**src/rtl/ex_div_seq.sv**
```systemverilog
// ============================================================================
// Module      : ex_div_seq
// Description : Multi-cycle restoring divider for the EX stage. Sign-corrected
//               quotient/remainder, start/done handshake, pipeline stall and
//               cancel (flush) support. One quotient bit per cycle.
// Revision    : 1.0 - initial release
// ============================================================================
`default_nettype none

module ex_div_seq #(
    parameter int WIDTH = 32
) (
    input  logic             clk,
    input  logic             rst_n,
    input  logic             start,
    input  logic             is_signed,
    input  logic             cancel,
    input  logic [WIDTH-1:0] dividend,
    input  logic [WIDTH-1:0] divisor,
    output logic             busy,
    output logic             stall,
    output logic             done,
    output logic [WIDTH-1:0] quotient,
    output logic [WIDTH-1:0] remainder,
    output logic             div_by_zero
);

    localparam int CW = $clog2(WIDTH + 1);

    typedef enum logic [2:0] {
        S_IDLE = 3'd0,
        S_PREP = 3'd1,
        S_ITER = 3'd2,
        S_FIX  = 3'd3,
        S_DONE = 3'd4
    } state_t;

    state_t           state_q, state_d;
    logic [WIDTH-1:0] a_q, a_d;         // latched dividend
    logic [WIDTH-1:0] b_q, b_d;         // latched divisor
    logic             sgn_q, sgn_d;     // latched is_signed
    logic [WIDTH-1:0] rem_q, rem_d;     // partial remainder
    logic [WIDTH-1:0] quo_q, quo_d;     // dividend magnitude shifting out, quotient bits shifting in
    logic [WIDTH-1:0] dmag_q, dmag_d;   // divisor magnitude
    logic [CW-1:0]    cnt_q, cnt_d;     // iterations remaining
    logic             qneg_q, qneg_d;
    logic             rneg_q, rneg_d;
    logic [WIDTH-1:0] quot_q, quot_d;   // registered quotient output
    logic [WIDTH-1:0] remo_q, remo_d;   // registered remainder output
    logic             dbz_q, dbz_d;

    // Two's-complement negation modulo 2^WIDTH; the most negative value maps to itself.
    function automatic logic [WIDTH-1:0] neg(input logic [WIDTH-1:0] v);
        return (~v) + WIDTH'(1);
    endfunction

    logic [WIDTH-1:0] w_a_mag;
    logic [WIDTH-1:0] w_b_mag;
    logic [WIDTH:0]   w_upper;
    logic [WIDTH:0]   w_sub;
    logic             w_ge;

    assign w_a_mag = (sgn_q && a_q[WIDTH-1]) ? neg(a_q) : a_q;
    assign w_b_mag = (sgn_q && b_q[WIDTH-1]) ? neg(b_q) : b_q;

    // Upper half after the 1-bit left shift. Since the partial remainder is
    // always below the divisor magnitude, the (WIDTH+1)-bit difference never
    // wraps, so its MSB is a clean borrow and doubles as the >= compare.
    assign w_upper = {rem_q, quo_q[WIDTH-1]};
    assign w_sub   = w_upper - {1'b0, dmag_q};
    assign w_ge    = ~w_sub[WIDTH];

    // State and datapath registers, cleared asynchronously.
    always_ff @(posedge clk or negedge rst_n) begin
        if (!rst_n) begin
            state_q <= S_IDLE;
            a_q     <= '0;
            b_q     <= '0;
            sgn_q   <= 1'b0;
            rem_q   <= '0;
            quo_q   <= '0;
            dmag_q  <= '0;
            cnt_q   <= '0;
            qneg_q  <= 1'b0;
            rneg_q  <= 1'b0;
            quot_q  <= '0;
            remo_q  <= '0;
            dbz_q   <= 1'b0;
        end else begin
            state_q <= state_d;
            a_q     <= a_d;
            b_q     <= b_d;
            sgn_q   <= sgn_d;
            rem_q   <= rem_d;
            quo_q   <= quo_d;
            dmag_q  <= dmag_d;
            cnt_q   <= cnt_d;
            qneg_q  <= qneg_d;
            rneg_q  <= rneg_d;
            quot_q  <= quot_d;
            remo_q  <= remo_d;
            dbz_q   <= dbz_d;
        end
    end

    // Next-state and datapath update; cancel aborts PREP/ITER/FIX without touching outputs.
    always_comb begin
        state_d = state_q;
        a_d     = a_q;
        b_d     = b_q;
        sgn_d   = sgn_q;
        rem_d   = rem_q;
        quo_d   = quo_q;
        dmag_d  = dmag_q;
        cnt_d   = cnt_q;
        qneg_d  = qneg_q;
        rneg_d  = rneg_q;
        quot_d  = quot_q;
        remo_d  = remo_q;
        dbz_d   = dbz_q;

        case (state_q)
            S_IDLE: begin
                if (start && !cancel) begin
                    a_d     = dividend;
                    b_d     = divisor;
                    sgn_d   = is_signed;
                    state_d = S_PREP;
                end
            end

            S_PREP: begin
                if (cancel) begin
                    state_d = S_IDLE;
                end else begin
                    quo_d  = w_a_mag;
                    dmag_d = w_b_mag;
                    qneg_d = sgn_q & (a_q[WIDTH-1] ^ b_q[WIDTH-1]);
                    rneg_d = sgn_q & a_q[WIDTH-1];
                    rem_d  = '0;
                    cnt_d  = CW'(WIDTH);
                    if (b_q == '0) begin
                        quot_d  = '1;
                        remo_d  = a_q;
                        dbz_d   = 1'b1;
                        state_d = S_DONE;
                    end else begin
                        state_d = S_ITER;
                    end
                end
            end

            S_ITER: begin
                if (cancel) begin
                    state_d = S_IDLE;
                end else begin
                    if (w_ge) begin
                        rem_d = w_sub[WIDTH-1:0];
                    end else begin
                        rem_d = w_upper[WIDTH-1:0];
                    end
                    quo_d = {quo_q[WIDTH-2:0], w_ge};
                    cnt_d = cnt_q - CW'(1);
                    if (cnt_q == CW'(1)) begin
                        state_d = S_FIX;
                    end
                end
            end

            S_FIX: begin
                if (cancel) begin
                    state_d = S_IDLE;
                end else begin
                    quot_d  = qneg_q ? neg(quo_q) : quo_q;
                    remo_d  = rneg_q ? neg(rem_q) : rem_q;
                    dbz_d   = 1'b0;
                    state_d = S_DONE;
                end
            end

            S_DONE: begin
                state_d = S_IDLE;
            end

            default: begin
                state_d = S_IDLE;
            end
        endcase
    end

    assign busy        = (state_q != S_IDLE);
    assign done        = (state_q == S_DONE);
    assign stall       = busy & ~done;
    assign quotient    = quot_q;
    assign remainder   = remo_q;
    assign div_by_zero = dbz_q;

endmodule

`default_nettype wire

```
**config.mk**
```make
export PLATFORM = asap7
export DESIGN_NAME = ex_div_seq
export DESIGN_NICKNAME = d
export VERILOG_FILES = /design/src/rtl/ex_div_seq.sv
export SDC_FILE = /design/constraint.sdc
export NUM_CORES = 1
export LEC_CHECK = 0
export BUFFER_PORTS_ARGS = -buffer_cell BUFx2_ASAP7_75t_R
export CORE_MARGIN = 1.2
export CORE_UTILIZATION = 66
export CORNER = TC
export CTS_BUF_LIST = BUFx8_ASAP7_75t_R BUFx16f_ASAP7_75t_R
export DETAILED_ROUTE_END_ITERATION = 8
export PLACE_DENSITY_LB_ADDON = 0.12
export SYNTH_ARGS = -nofsm -noshare
export SYNTH_HDL_FRONTEND = slang
export SYNTH_SLANG_ARGS = --single-unit
```
**constraint.sdc**
```tcl
# times in ps, capacitances in fF
create_clock -name clk -period 1030 [get_ports clk]
set_input_delay 154.5 -clock clk [delete_from_list [all_inputs] [get_ports clk]]
set_output_delay 154.5 -clock clk [all_outputs]
set_load 1 [all_outputs]
```
== After elaboration in Yosys (flattened, before gate mapping) ==
Cells that the tools add are included.
W data, S select, Z words.
Storage, ports and cells
  register bits: 237
  input port bits: 69
  output and inout bits: 68
  word-level logic and storage cells: 88
Cells by class
  $add $sub $neg: 6
  equality and inequality tests: 11
  mux-type cells: 33
  bitwise logic cells: 11
  reductions and logical operators: 14
Operators by type and width (count)
  $mux W32: 15
  $pmux W32 S2: 4
  $add A32 B1 Y32 const B: 4
  $not A32 Y32: 4
  $sub A33 B32 Y33: 1
  $logic_not A32 Y1: 1
  $mux W3: 6
  $mux W6: 2
  $pmux W3 S4: 1
  $pmux W6 S2: 1
  $ne A2 B2 Y1 const B: 5
  $eq A3 B2 Y1 const B: 2
  $eq A6 B1 Y1 const B: 1
  $reduce_and A2 Y1: 3
  $sub A6 B1 Y6 const B: 1
  $reduce_and A4 Y1: 1
  $reduce_bool A2 Y1: 2
  $and A1 B1 Y1: 3
  $eq A3 B1 Y1 const B: 1
  $eq A3 B3 Y1 const B: 1
  $logic_and A1 B1 Y1: 3
  $logic_not A3 Y1: 1
  $mux W1: 3
  $ne A3 B3 Y1 const B: 1
  other kinds (6): 8

== Logic depth before layout (Yosys ltp) ==
Gate-level depths: netlist (run 1).
  word-level depth: 5
  depth in mapped cells: 15
  gate-level depth less buffers: 13

== Worst setup path before layout (run 1) ==
Ideal clock, no wire load.
  path type: reg2reg
  start point: reg rem_q[0]
  end point: reg rem_q[26]
  library setup time: 22.2 ps
  arrival time: 457.3 ps
  required time: 1007.8 ps
  setup slack: 550.5 ps
  stages on the path, launching flop included: 14
  buffers on the path: 2
  clock period less this slack: 479.5 ps
  cell sequence: DFFASRHQNx1 -> INVx1 -> FAx1 -> INVx1 -> MAJx2 -> MAJx2 -> AO32x1 -> AOI21x1 -> OR3x1 -> AO211x2 -> BUFx2 -> BUFx2 -> AO21x1 -> AO32x1
On the way
  word-level cells in the longest chain between the ends: 4
RTL lines
  start: declaration: line 42  | logic [WIDTH-1:0] rem_q, rem_d;
  start signal: assignment: line 94  | rem_q <= rem_d;
  $sub A33 B32 Y33: line 70  | assign w_sub = w_upper - {1'b0, dmag_q};
  $mux W32: line 157  | if (w_ge) begin
  $mux W32: line 154  | if (cancel) begin
  $pmux W32 S2: line 122  | case (state_q)
Every way passes these cells. The select of a mux whose other input is x is not followed.
A chain may end at the register's enable or synchronous reset.

== Final worst setup path (run 1) ==
  start point: reg b_q[0]
  end point: reg remo_q[0], in the netlist remainder[0]
On the way
  word-level cells in the longest chain between the ends: 3
RTL lines
  start: declaration: line 40  | logic [WIDTH-1:0] b_q, b_d;
  start signal: assignment: line 78  | b_q <= '0;
  start signal: assignment: line 92  | b_q <= b_d;
  $logic_not A32 Y1: line 142  | if (b_q == '0) begin
  $ne A2 B2 Y1 (no line)
  $reduce_and A4 Y1 (no line)
  end signal: assignment: line 101  | remo_q <= remo_d;
  end: declaration: line 49  | logic [WIDTH-1:0] remo_q, remo_d;
Every way passes these cells.

==> out/metrics.csv, run 1 <==
stage;metric;value;unit
cts;Max clock buf depth;3;
setup_path;CP required;1097;ps
logic_synthesis;post-synthesis compound-gate area fraction;24.1;%
logic_synthesis;combinational family with the most area after synthesis;compound AO/OA/AOI/OAI gates;
logic_synthesis;FFs w/ async S/R, synth;100;%
cts;H-Tree Depth;1;
logic_synthesis;main flop type after synthesis;DFFASRHQNx1;
route;DRT Pass-1 Iters;4;
setup_path;Setup crit end kind;flop;
route;Routed Antenna Nets;0;
floorplanning;core area;349;um^2
setup_path;Crit Path Max Fanout;57;
floorplanning;width of the die;21.2;um
finish;share of post-route cells with drive strength above 1;31.5;%
sta;Slew HR;20.3;%
sta;Fin Setup TNS;0;ps
power;maximum VDD drop;0.00289;V
setup_path;Arr. time, crit path;685;ps
setup_path;critical path class;flop to flop;
power;total power;2150;uW
global_routing;GRT Total Usage;12.9;%
run;Max Cap Viol;0;
floorplanning;Top Ports;137;
sta;Final min period;618;ps
sta;count of final hold-check violations;0;
logic_synthesis;flip-flop and latch count after synthesis;237;
cts;CTS sink count;237;
global_routing;global-route wire length before repair;7.75;mm
route;WL final;4.97;mm
route;average wire per standard cell;2.35;um
global_routing;largest net degree at the start of global routing;129;
sta;f_max;1.62;GHz
floorplanning;row count;69;
sta;fin. max-slew vios;0;
logic_synthesis;Mapped Cells;1651;
cts;post_cts resized;0;
placement;HPWL Detailed;3.68;mm
sta;RSZ-0062 raised after global routing;no;
floorplanning;Die Y;21.2;um
logic_synthesis;synth top area cells;DFFASRHQNx1 38%, AO21x1 9.4%, XNOR2x2 8.3%;
finish;P&R area growth vs syn;10.4;%
route;via count;16724;
logic_synthesis;Ys Warns;1;
route;# DRC;0;
power;leakage;0.185;uW
floorplanning;Starting Density;66.9;%
run_status;status;complete, no violations;
power;Power Dens Cells;8320;nW/um^2
logic_synthesis;sequential element share of the synthesized area;38.4;%
route;mean number of vias per cell;7.90;
logic_synthesis;Syn Area/Cell;0.142;um^2
cts;worst skew pair latency;88;ps
finish;Nets;2031;
sta;Final Skew;7.22;ps
placement;IO Port Bufs;136;
logic_synthesis;Yosys top cell area share;38.4;%
global_routing;GR Overflow Total;0;
route;1st-iter DRT viols;464;
sta;worst-margin pin slew;255;ps
cts;CTS Buf Count;30;
logic_synthesis;Synth Cell Area;234;um^2
cts;clk slew on worst S/H paths;15;ps
cts;Root Driver;BUFx8;
global_routing;vias in the first global route;14898;
setup_path;CP startpoint kind;flop;
cts;post-CTS setup buffer count;0;
logic_synthesis;xor/xnor share of the synthesized area;12.1;%
cts;Post-CTS Hold Fix Bufs;0;
finish;fin util;73.9;%
logic_synthesis;Unique masters post-synth;45;
sta;Setup Viol. Count Final;0;
finish;n_diodes;0;
logic_synthesis;area leader, netlist;DFFASRHQNx1;
placement;Placer Congestion;0.615;
logic_synthesis;adder-cell area share of the yosys netlist;1.15;%
floorplanning;Die Area;450;um^2
logic_synthesis;simple-gate share of the synthesized area;18.2;%
cts;CTS tree;done;
hold_path;Hold WC Path Type;flop to flop;
sta;fin crit share;60.0;%
-- registers in the layout (all words and copies together) (netlist names) --
register	cells
a_q	32
b_q	32
dmag_q	32
quo_q	32
quotient	32
rem_q	32
remainder	32
cnt_q	6
state_q	3
div_by_zero	1
qneg_q	1
rneg_q	1
sgn_q	1
-- cells in the mapped netlist, types with 33 or more instances --
| cell type | number |
|---|---|
| NOR2x1 | 115 |
| INVx1 | 130 |
| OA211x2 | 47 |
| OAI21x1 | 33 |
| BUFx2 | 98 |
| XOR2x2 | 56 |
| OA21x2 | 56 |
| AND3x1 | 75 |
| AO21x1 | 250 |
| AND2x2 | 82 |
| OR3x1 | 36 |
| XNOR2x2 | 121 |
| NAND2x1 | 57 |
| DFFASRHQNx1 | 237 |
-- through the flow --
| stage | setup WS, ps | hold WS, ps | cells | area [um^2] |
|---|---|---|---|---|
| after global routing | 401 | 57.9 | 2116 | 258 |
| after detailed placement | 393 | 57.3 | 2067 | 251 |
| after floorplan | 551 | 55.0 | 1887 | 244 |
| after CTS | 427 | 57.2 | 2116 | 258 |
| after global placement | 398 | 57.1 | 2067 | 251 |
| final | 412 | 56.9 | 2116 | 258 |
-- report_power, final --
group	total, uW	internal, uW	leakage, uW	switching (uW)
Sequential	656	453	0.0403	204
Clock	222	124	0.00935	98.5
Combinational	1270	695	0.136	574
-- cells in the final DEF, fill, tap and decap left out, types with 10 or more instances in the layout --
master and n:
AND2x2 82, AND3x1 75, AND4x1 30, AND5x1 10, AO21x1 250, AO32x1 29, AOI21x1 32, AOI22x1 15
BUFx2 135, BUFx3 11, BUFx8 35, DFFASRHQNx1 237, INVx1 139, MAJx2 19, NAND2x1 57, NAND3x1 17
NOR2x1 115, OA211x2 47, OA21x2 56, OA22x2 17, OAI21x1 33, OAI22x1 19, OR2x2 21, OR3x1 36
TIEHIx1 237, XNOR2x2 121, XOR2x2 56
-- metal layers --
metal	wire length (um)	track usage (%)
M2	1700	30.1
M7	0	0
M6	2	0
M5	149	2.46
M3	2610	28.2
M4	514	2.12
-- logic make-up (layout without fill, tap and decap cells) --
kind of cell | count (synthesis) | count (layout)
other | 1 | 237
AOI/OAI and AO/OA | 524 | 524
and+or+nand+nor | 456 | 456
DFF | 237 | 237
adders and majority gates | 20 | 20
buffers and inverters | 236 | 327
xor gates and xnor gates | 177 | 177
-- worst max-delay path: stages (launching register included) --
cell,delay (ps)
DFFASRHQNx1,83
AND4x1,50
AND3x1,36
AND3x2,42
AND3x4,38
AND4x2,46
AND5x2,49
NAND2x2,15
AND2x4,51
INVx3,97
OA211x2,48
AO21x1,16
-- worst paths after layout --
| kind | start | to | slack (ps) | cells after the start |
|---|---|---|---|---|
| min reg2reg | quotient[19]$_DFFE_PN0P_ | quotient[19]$_DFFE_PN0P_ | 57 | 1 |
| min | quotient[19]$_DFFE_PN0P_ | quotient[19]$_DFFE_PN0P_ | 57 | 1 |
| min in group asynchronous | rst_n | quotient[24]$_DFFE_PN0P_ | 83 | 1 |
| max reg2reg | b_q[0]$_DFFE_PN0P_ | remainder[0]$_DFFE_PN0P_ | 412 | 11 |
| max | b_q[0]$_DFFE_PN0P_ | remainder[0]$_DFFE_PN0P_ | 412 | 11 |
| max in group asynchronous | rst_n | rem_q[21]$_DFFE_PN0P_ | 738 | 2 |
-- final cells by class --
type                            count  area (um^2)
Tap cell                          138         4.02
Clock buffer                       36         6.44
Timing Repair Buffer              147         10.9
Multi-Input combinational cell   1177          130
Tie cell                          237         10.4
Inverter                          131         5.76
Clock inverter                     13        0.656
Sequential cell                   237         89.8
Fill cell                        1785         91.1
No activity file was read; power rests on OpenSTA's default activity.
==> inputs of run 2 (changes only) <==
--- a/config.mk
+++ b/config.mk
@@ -7,7 +7,7 @@
 export LEC_CHECK = 0
 export BUFFER_PORTS_ARGS = -buffer_cell BUFx2_ASAP7_75t_R
 export CORE_MARGIN = 1.2
-export CORE_UTILIZATION = 66
+export CORE_UTILIZATION = 55
 export CORNER = TC
 export CTS_BUF_LIST = BUFx8_ASAP7_75t_R BUFx16f_ASAP7_75t_R
 export DETAILED_ROUTE_END_ITERATION = 8
==> constraint.sdc (replaced) <==
# times in ps, capacitances in fF
create_clock -name clk -period 550 [get_ports clk]
set_input_delay 82.5 -clock clk [delete_from_list [all_inputs] [get_ports clk]]
set_output_delay 82.5 -clock clk [all_outputs]
set_load 1 [all_outputs]
==> run 2 against run 1 <==
Compared with the run above: flip-flop and latch count stayed put; wire length is 5.8% higher; sequential share of layout area decreased by 0.58 points; design area rose by 1.7%; clock-buffer cell count up 5; critical path depth stayed put; sequential power increased by 81%; utilization down 11 points; via count is 0.29% lower; register-to-register slack got worse by 390 ps; clock power rose by 100%.
==> out/metrics.csv, run 2 (synthesized netlist as in run 1, its figures left out) <==
stage;metric;value;unit;change
run_status;status;complete, no violations;;
global_routing;vias in the first global route;14990;;+0.62%
route;WL M4;503;um;-2.1%
setup_path;Setup crit end kind;flop;;
sta;count of final hold-check violations;0;;unchanged
finish;most frequent cells in the layout;250 x AO21x1, 237 x DFFASRHQNx1, 237 x TIEHIx1;;
setup_path;FF-to-FF setup slack;27;ps;-385 ps
route;highest routed layer;M5;;
setup_path;reg2reg end;quotient[4]$_DFFE_PN0P_;;
floorplanning;Die Area;530;um^2;+18%
finish;most common cell after layout, fill and taps aside;AO21x1;;
setup_path;CP startpoint;b_q[3]$_DFFE_PN0P_;;
sta;worst-margin pin slew;228;ps;-26.7 ps
power;maximum VDD drop;0.00459;V;+59%
placement;HPWL Detailed;3.94;mm;+7.1%
finish;area of the multi-input gates;130;um^2;unchanged
setup_path;CP required;616;ps;-481 ps
route;average wire per standard cell;2.43;um;+3.5%
route;M2 WL;1.88;mm;+11%
finish;share of post-route cells with drive strength above 1;32.9;%;+1.4 points
cts;H-Tree Depth;1;;unchanged
power;leakage;0.192;uW;+3.9%
route;Routed Antenna Nets;0;;unchanged
sta;Final min period;523;ps;-94.7 ps
route;1st-iter DRT viols;458;;-1.3%
finish;n_diodes;0;;unchanged
setup_path;Reg-to-Reg Start;b_q[3]$_DFFE_PN0P_;;
setup_path;critical path class;flop to flop;;
floorplanning;Die Y;23.0;um;+8.5%
cts;Root Driver;BUFx8;;
floorplanning;Starting Density;56.2;%;-11 points
route;mean number of vias per cell;7.71;;-2.5%
sta;Final Skew;5.78;ps;-1.44 ps
hold_path;Hold WC Path Type;input port to async pin;;
sta;Setup Viol. Count Final;0;;unchanged
floorplanning;width of the die;23.0;um;+8.5%
setup_path;CP startpoint kind;flop;;
sta;fin crit share;95.1;%;+35 points
route;via count;16676;;-0.29%
finish;fill cell total of the finished layout;2227;;+25%
sta;RSZ-0062 raised after global routing;no;;
global_routing;global-route wire length before repair;8.14;mm;+5.1%
sta;fin. max-slew vios;0;;unchanged
placement;Placer Congestion;0.594;;-3.4%
sta;f_max;1.91;GHz;+18%
setup_path;Register-to-Register Path Depth;11;;unchanged
global_routing;GRT Total Usage;11.7;%;-1.2 points
finish;fin cells;2163;;+2.2%
cts;CTS sink count;237;;unchanged
finish;storage element area;89.8;um^2;unchanged
cts;worst skew pair latency;86;ps;-2 ps
route;# DRC;0;;unchanged
placement;Cell Count Post-Placement;2111;;+2.1%
route;DRT Pass-1 Iters;4;;unchanged
placement;IO Port Bufs;136;;unchanged
cts;post-CTS setup buffer count;0;;unchanged
sta;Slew HR;28.6;%;+8.3 points
setup_path;Crit Path Max Fanout;44;;-23%
floorplanning;Top Ports;137;;unchanged
cts;clk slew on worst S/H paths;15;ps;about the same
route;WL final;5.26;mm;+5.8%
cts;CTS Buf Count;30;;unchanged
global_routing;GR Overflow Total;0;;unchanged
cts;CTS tree;done;;
finish;P&R area growth vs syn;12.3;%;
route;routed wl M3;2.74;mm;+5.1%
cts;post_cts resized;0;;unchanged
floorplanning;core area;416;um^2;+19%
setup_path;Worst Setup EP;quotient[4]$_DFFE_PN0P_;;
run;Max Cap Viol;0;;unchanged
cts;Max clock buf depth;3;;unchanged
cts;Post-CTS Hold Fix Bufs;0;;unchanged
sta;Fin Setup TNS;0;ps;unchanged
power;Power Dens Cells;15600;nW/um^2;+88%
global_routing;largest net degree at the start of global routing;84;;-35%
finish;Nets;2063;;+1.6%
setup_path;Arr. time, crit path;589;ps;-96 ps
floorplanning;row count;75;;+8.7%
==> run 2: worst min-delay path by stage <==
stage / start / endpoint / slack [ps]
floorplan: remainder[19]$_DFFE_PN0P_ / remainder[19]$_DFFE_PN0P_ / 55
global placement: quotient[19]$_DFFE_PN0P_ / quotient[19]$_DFFE_PN0P_ / 57
detailed placement: quotient[19]$_DFFE_PN0P_ / quotient[19]$_DFFE_PN0P_ / 57
CTS: rst_n / quotient[4]$_DFFE_PN0P_ / 8
global route: rst_n / quotient[4]$_DFFE_PN0P_ / 7
finish: rst_n / quotient[4]$_DFFE_PN0P_ / 8
==> run 2: cell type report <==
type	count	share of cell area, %
Sequential cell	237	34.2
Multi-Input combinational cell	1177	49.5
Clock inverter	11	0.233
Tap cell	150	1.67
Inverter	131	2.20
Clock buffer	41	2.73
Tie cell	237	3.95
Timing Repair Buffer	179	5.44
==> run 2: metal layers <==
metal  global-route usage, %  up-vias
M2                      27.6     9395
M7                         0        -
M5                      2.10        0
M1                         -     6148
M3                      25.4      981
M4                      1.84      152
M6                         0        0
==> run 2: power breakdown <==
| part | leakage [uW] | total [uW] | switching (uW) | internal (uW) |
|---|---|---|---|---|
| registers | 0.0403 | 1190 | 347 | 847 |
| logic | 0.142 | 2460 | 1130 | 1340 |
| clock network | 0.0103 | 444 | 189 | 255 |
==> run 2: worst max-delay path: stages, from the launching register on <==
cell and delay, ps:
DFFASRHQNx1 73, AND4x1 45, AND3x1 37, AND3x2 43
AND3x4 39, AND4x2 45, AND5x2 49, NAND2x2 13
AND2x4 23, INVx3 38, BUFx6f 44, OA22x2 25
==> run 2: per-stage QoR <==
stage	utilization [%]	worst slack, ps	power (uW)	hold WS (ps)	instance area (um^2)
2_1_floorplan	-	70.5	3290	55.0	244
3_3_place_gp	61.3	53.5	3630	57.1	255
3_5_place_dp	61.3	46.8	3660	57.3	255
4_1_cts	63.1	41.0	4100	8.10	262
5_1_grt	63.1	15.0	4250	7.27	262
6_report	63.1	27.0	4100	7.92	262
==> inputs of run 3 (changes only) <==
==> constraint.sdc (replaced) <==
# times in ps, capacitances in fF
create_clock -name clk -period 550 [get_ports clk]
set_input_delay 27.5 -clock clk [delete_from_list [all_inputs] [get_ports clk]]
set_output_delay 27.5 -clock clk [all_outputs]
set_load 1 [all_outputs]
==> run 3 against run 2 <==
Compared with the run above: clock power up 2%; largest power group unchanged; wire length up 5.0%; register-to-register slack better by 12 ps; flip-flop and latch count unchanged; total power up 2.8%; cell count up 9.7%; combinational power up 4%; sequential share of layout area down 1.9 points; die area unchanged; design area up 5.8%.
==> out/metrics.csv, run 3 (synthesized netlist as in run 1, its figures left out) <==
stage;metric;value;unit;change
run_status;status;complete, no violations;;
hold_path;Hold WC Path Type;input port to flop;;
route;mean number of vias per cell;7.47;;-3.1%
cts;Max clock buf depth;3;;unchanged
floorplanning;core area;416;um^2;unchanged
global_routing;global-route wire length before repair;8.50;mm;+4.4%
setup_path;Crit Path Max Fanout;22;;-50%
global_routing;vias in the first global route;15875;;+5.9%
cts;post-CTS setup buffer count;0;;unchanged
finish;final instance area;278;um^2;+5.8%
setup_path;Setup crit end kind;flop;;
placement;DP Area;255;um^2;about the same
floorplanning;Die Area;530;um^2;unchanged
sta;Slew HR;28.5;%;-0.14 points
cts;CTS sink count;237;;unchanged
route;DRT Pass-1 Iters;4;;unchanged
placement;HPWL Detailed;3.95;mm;+0.35%
placement;Cell Count Post-Placement;2113;;+0.095%
global_routing;GR Overflow Total;0;;unchanged
route;WL final;5.53;mm;+5.0%
placement;IO Port Bufs;136;;unchanged
finish;fill cell total of the finished layout;2159;;-3.1%
cts;worst skew pair latency;87;ps;about the same
setup_path;Arr. time, crit path;577;ps;-13 ps
sta;worst-margin pin slew;229;ps;+0.461 ps
finish;fin util;66.8;%;+3.7 points
global_routing;largest net degree at the start of global routing;94;;+12%
power;Power Dens Cells;15200;nW/um^2;-2.8%
floorplanning;row count;75;;unchanged
global_routing;GRT Total Usage;12.3;%;+0.54 points
route;# DRC;0;;unchanged
placement;Placer Congestion;0.593;;-0.17%
floorplanning;width of the die;23.0;um;unchanged
finish;Nets;2269;;+10%
run;Max Cap Viol;0;;unchanged
floorplanning;Starting Density;56.2;%;unchanged
sta;Final min period;511;ps;-11.9 ps
finish;most common cell after layout, fill and taps aside;BUFx2;;
setup_path;CP required;615;ps;about the same
floorplanning;Die Y;23.0;um;unchanged
power;total power;4220;uW;+2.8%
power;maximum VDD drop;0.00416;V;-9.4%
cts;H-Tree Depth;1;;unchanged
sta;fin. max-slew vios;0;;unchanged
sta;count of final hold-check violations;0;;unchanged
sta;RSZ-0062 raised after global routing;no;;
finish;fin cells;2372;;+9.7%
setup_path;critical path class;flop to flop;;
finish;share of post-route cells with drive strength above 1;38.9;%;+6.0 points
sta;Fin Setup TNS;0;ps;unchanged
setup_path;CP startpoint kind;flop;;
floorplanning;Top Ports;137;;unchanged
cts;CTS Buf Count;31;;+3.3%
route;1st-iter DRT viols;396;;-14%
cts;CTS tree;done;;
cts;Root Driver;BUFx8;;
power;leakage;0.207;uW;+7.6%
finish;most frequent cells in the layout;337 x BUFx2, 250 x AO21x1, 237 x DFFASRHQNx1, 237 x TIEHIx1, 141 x INVx1;;
sta;f_max;1.96;GHz;+2.3%
sta;Setup Viol. Count Final;0;;unchanged
finish;P&R area growth vs syn;18.8;%;
route;Routed Antenna Nets;0;;unchanged
sta;Final Skew;6.78;ps;+0.998 ps
sta;fin crit share;92.9;%;-2.2 points
cts;clk slew on worst S/H paths;15;ps;about the same
route;via count;17714;;+6.2%
route;average wire per standard cell;2.33;um;-4.2%
finish;n_diodes;0;;unchanged
==> run 3: cell count changes in the layout (fill, tap and decap cells not counted), sizes merged <==
| cell | delta |
|---|---|
| BUF | +206 |
| INV | +3 |
==> run 3: layout make-up <==
cell class | instances | area (um^2) | share of cell area, %
multi-input combinational | 1177 | 130 | 46.8
clock buffer | 42 | 7.35 | 2.65
sequential | 237 | 89.8 | 32.4
clock inverter | 14 | 0.671 | 0.242
tap | 150 | 4.37 | 1.58
inverter | 131 | 5.76 | 2.08
tie | 237 | 10.4 | 3.74
timing repair buffer | 384 | 29.2 | 10.5
==> run 3: repair_timing <==
item                                   in CTS  in global routing
hold buffers                              201                  2
endpoints found under the hold margin     162                  4
setup endpoints to repair                   0                  0
==> run 3: power breakdown <==
part           switching [uW]  leakage, uW  internal, uW
Combinational            1160        0.156          1410
Sequential                352       0.0403           848
Clock                     190       0.0105           261
Total                    1700        0.207          2520
==> run 3: metal layers <==
layer  vias to the layer above  track usage [%]  routed length, um  share of wire [%]
M1                        6563                -                  -                  -
M2                        9939             28.2               1920                 35
M3                        1072             27.2               2940                 53
M4                         140             1.84                530                9.6
M5                           0             2.13                137                2.5
M6                           0                0                  0                  0
M7                           -                0                  0                  0
==> run 3: critical path, cell delays in order, from the launching register on <==
cell,delay (ps)
DFFASRHQNx1,72
AND4x1,45
AND3x1,36
AND3x2,43
AND3x4,39
AND4x2,45
AND5x2,49
NAND2x2,13
AND2x4,22
INVx3,25
BUFx6f,37
OA211x2,30
AO21x1,18
==> run 3: final timing paths <==
| path | start | endpoint | slack (ps) | cells after the start |
|---|---|---|---|---|
| min in group asynchronous | rst_n | quo_q[5]$_DFFE_PN0P_ | 15 | 5 |
| min | cancel | quo_q[25]$_DFFE_PN0P_ | 5 | 5 |
| min reg2reg | quotient[19]$_DFFE_PN0P_ | quotient[19]$_DFFE_PN0P_ | 57 | 1 |
| max in group asynchronous | rst_n | quo_q[28]$_DFFE_PN0P_ | 471 | 5 |
| max reg2reg | b_q[3]$_DFFE_PN0P_ | remainder[31]$_DFFE_PN0P_ | 39 | 12 |
| max | b_q[3]$_DFFE_PN0P_ | remainder[31]$_DFFE_PN0P_ | 39 | 12 |
==> run 3: stage by stage <==
step,hold slack [ps],setup slack [ps]
after floorplan,6.34,70.5
after global placement,49.9,56.1
after detailed placement,47.9,51.0
after CTS,0.535,43.4
after global routing,1.50,24.3
final,5.29,38.8
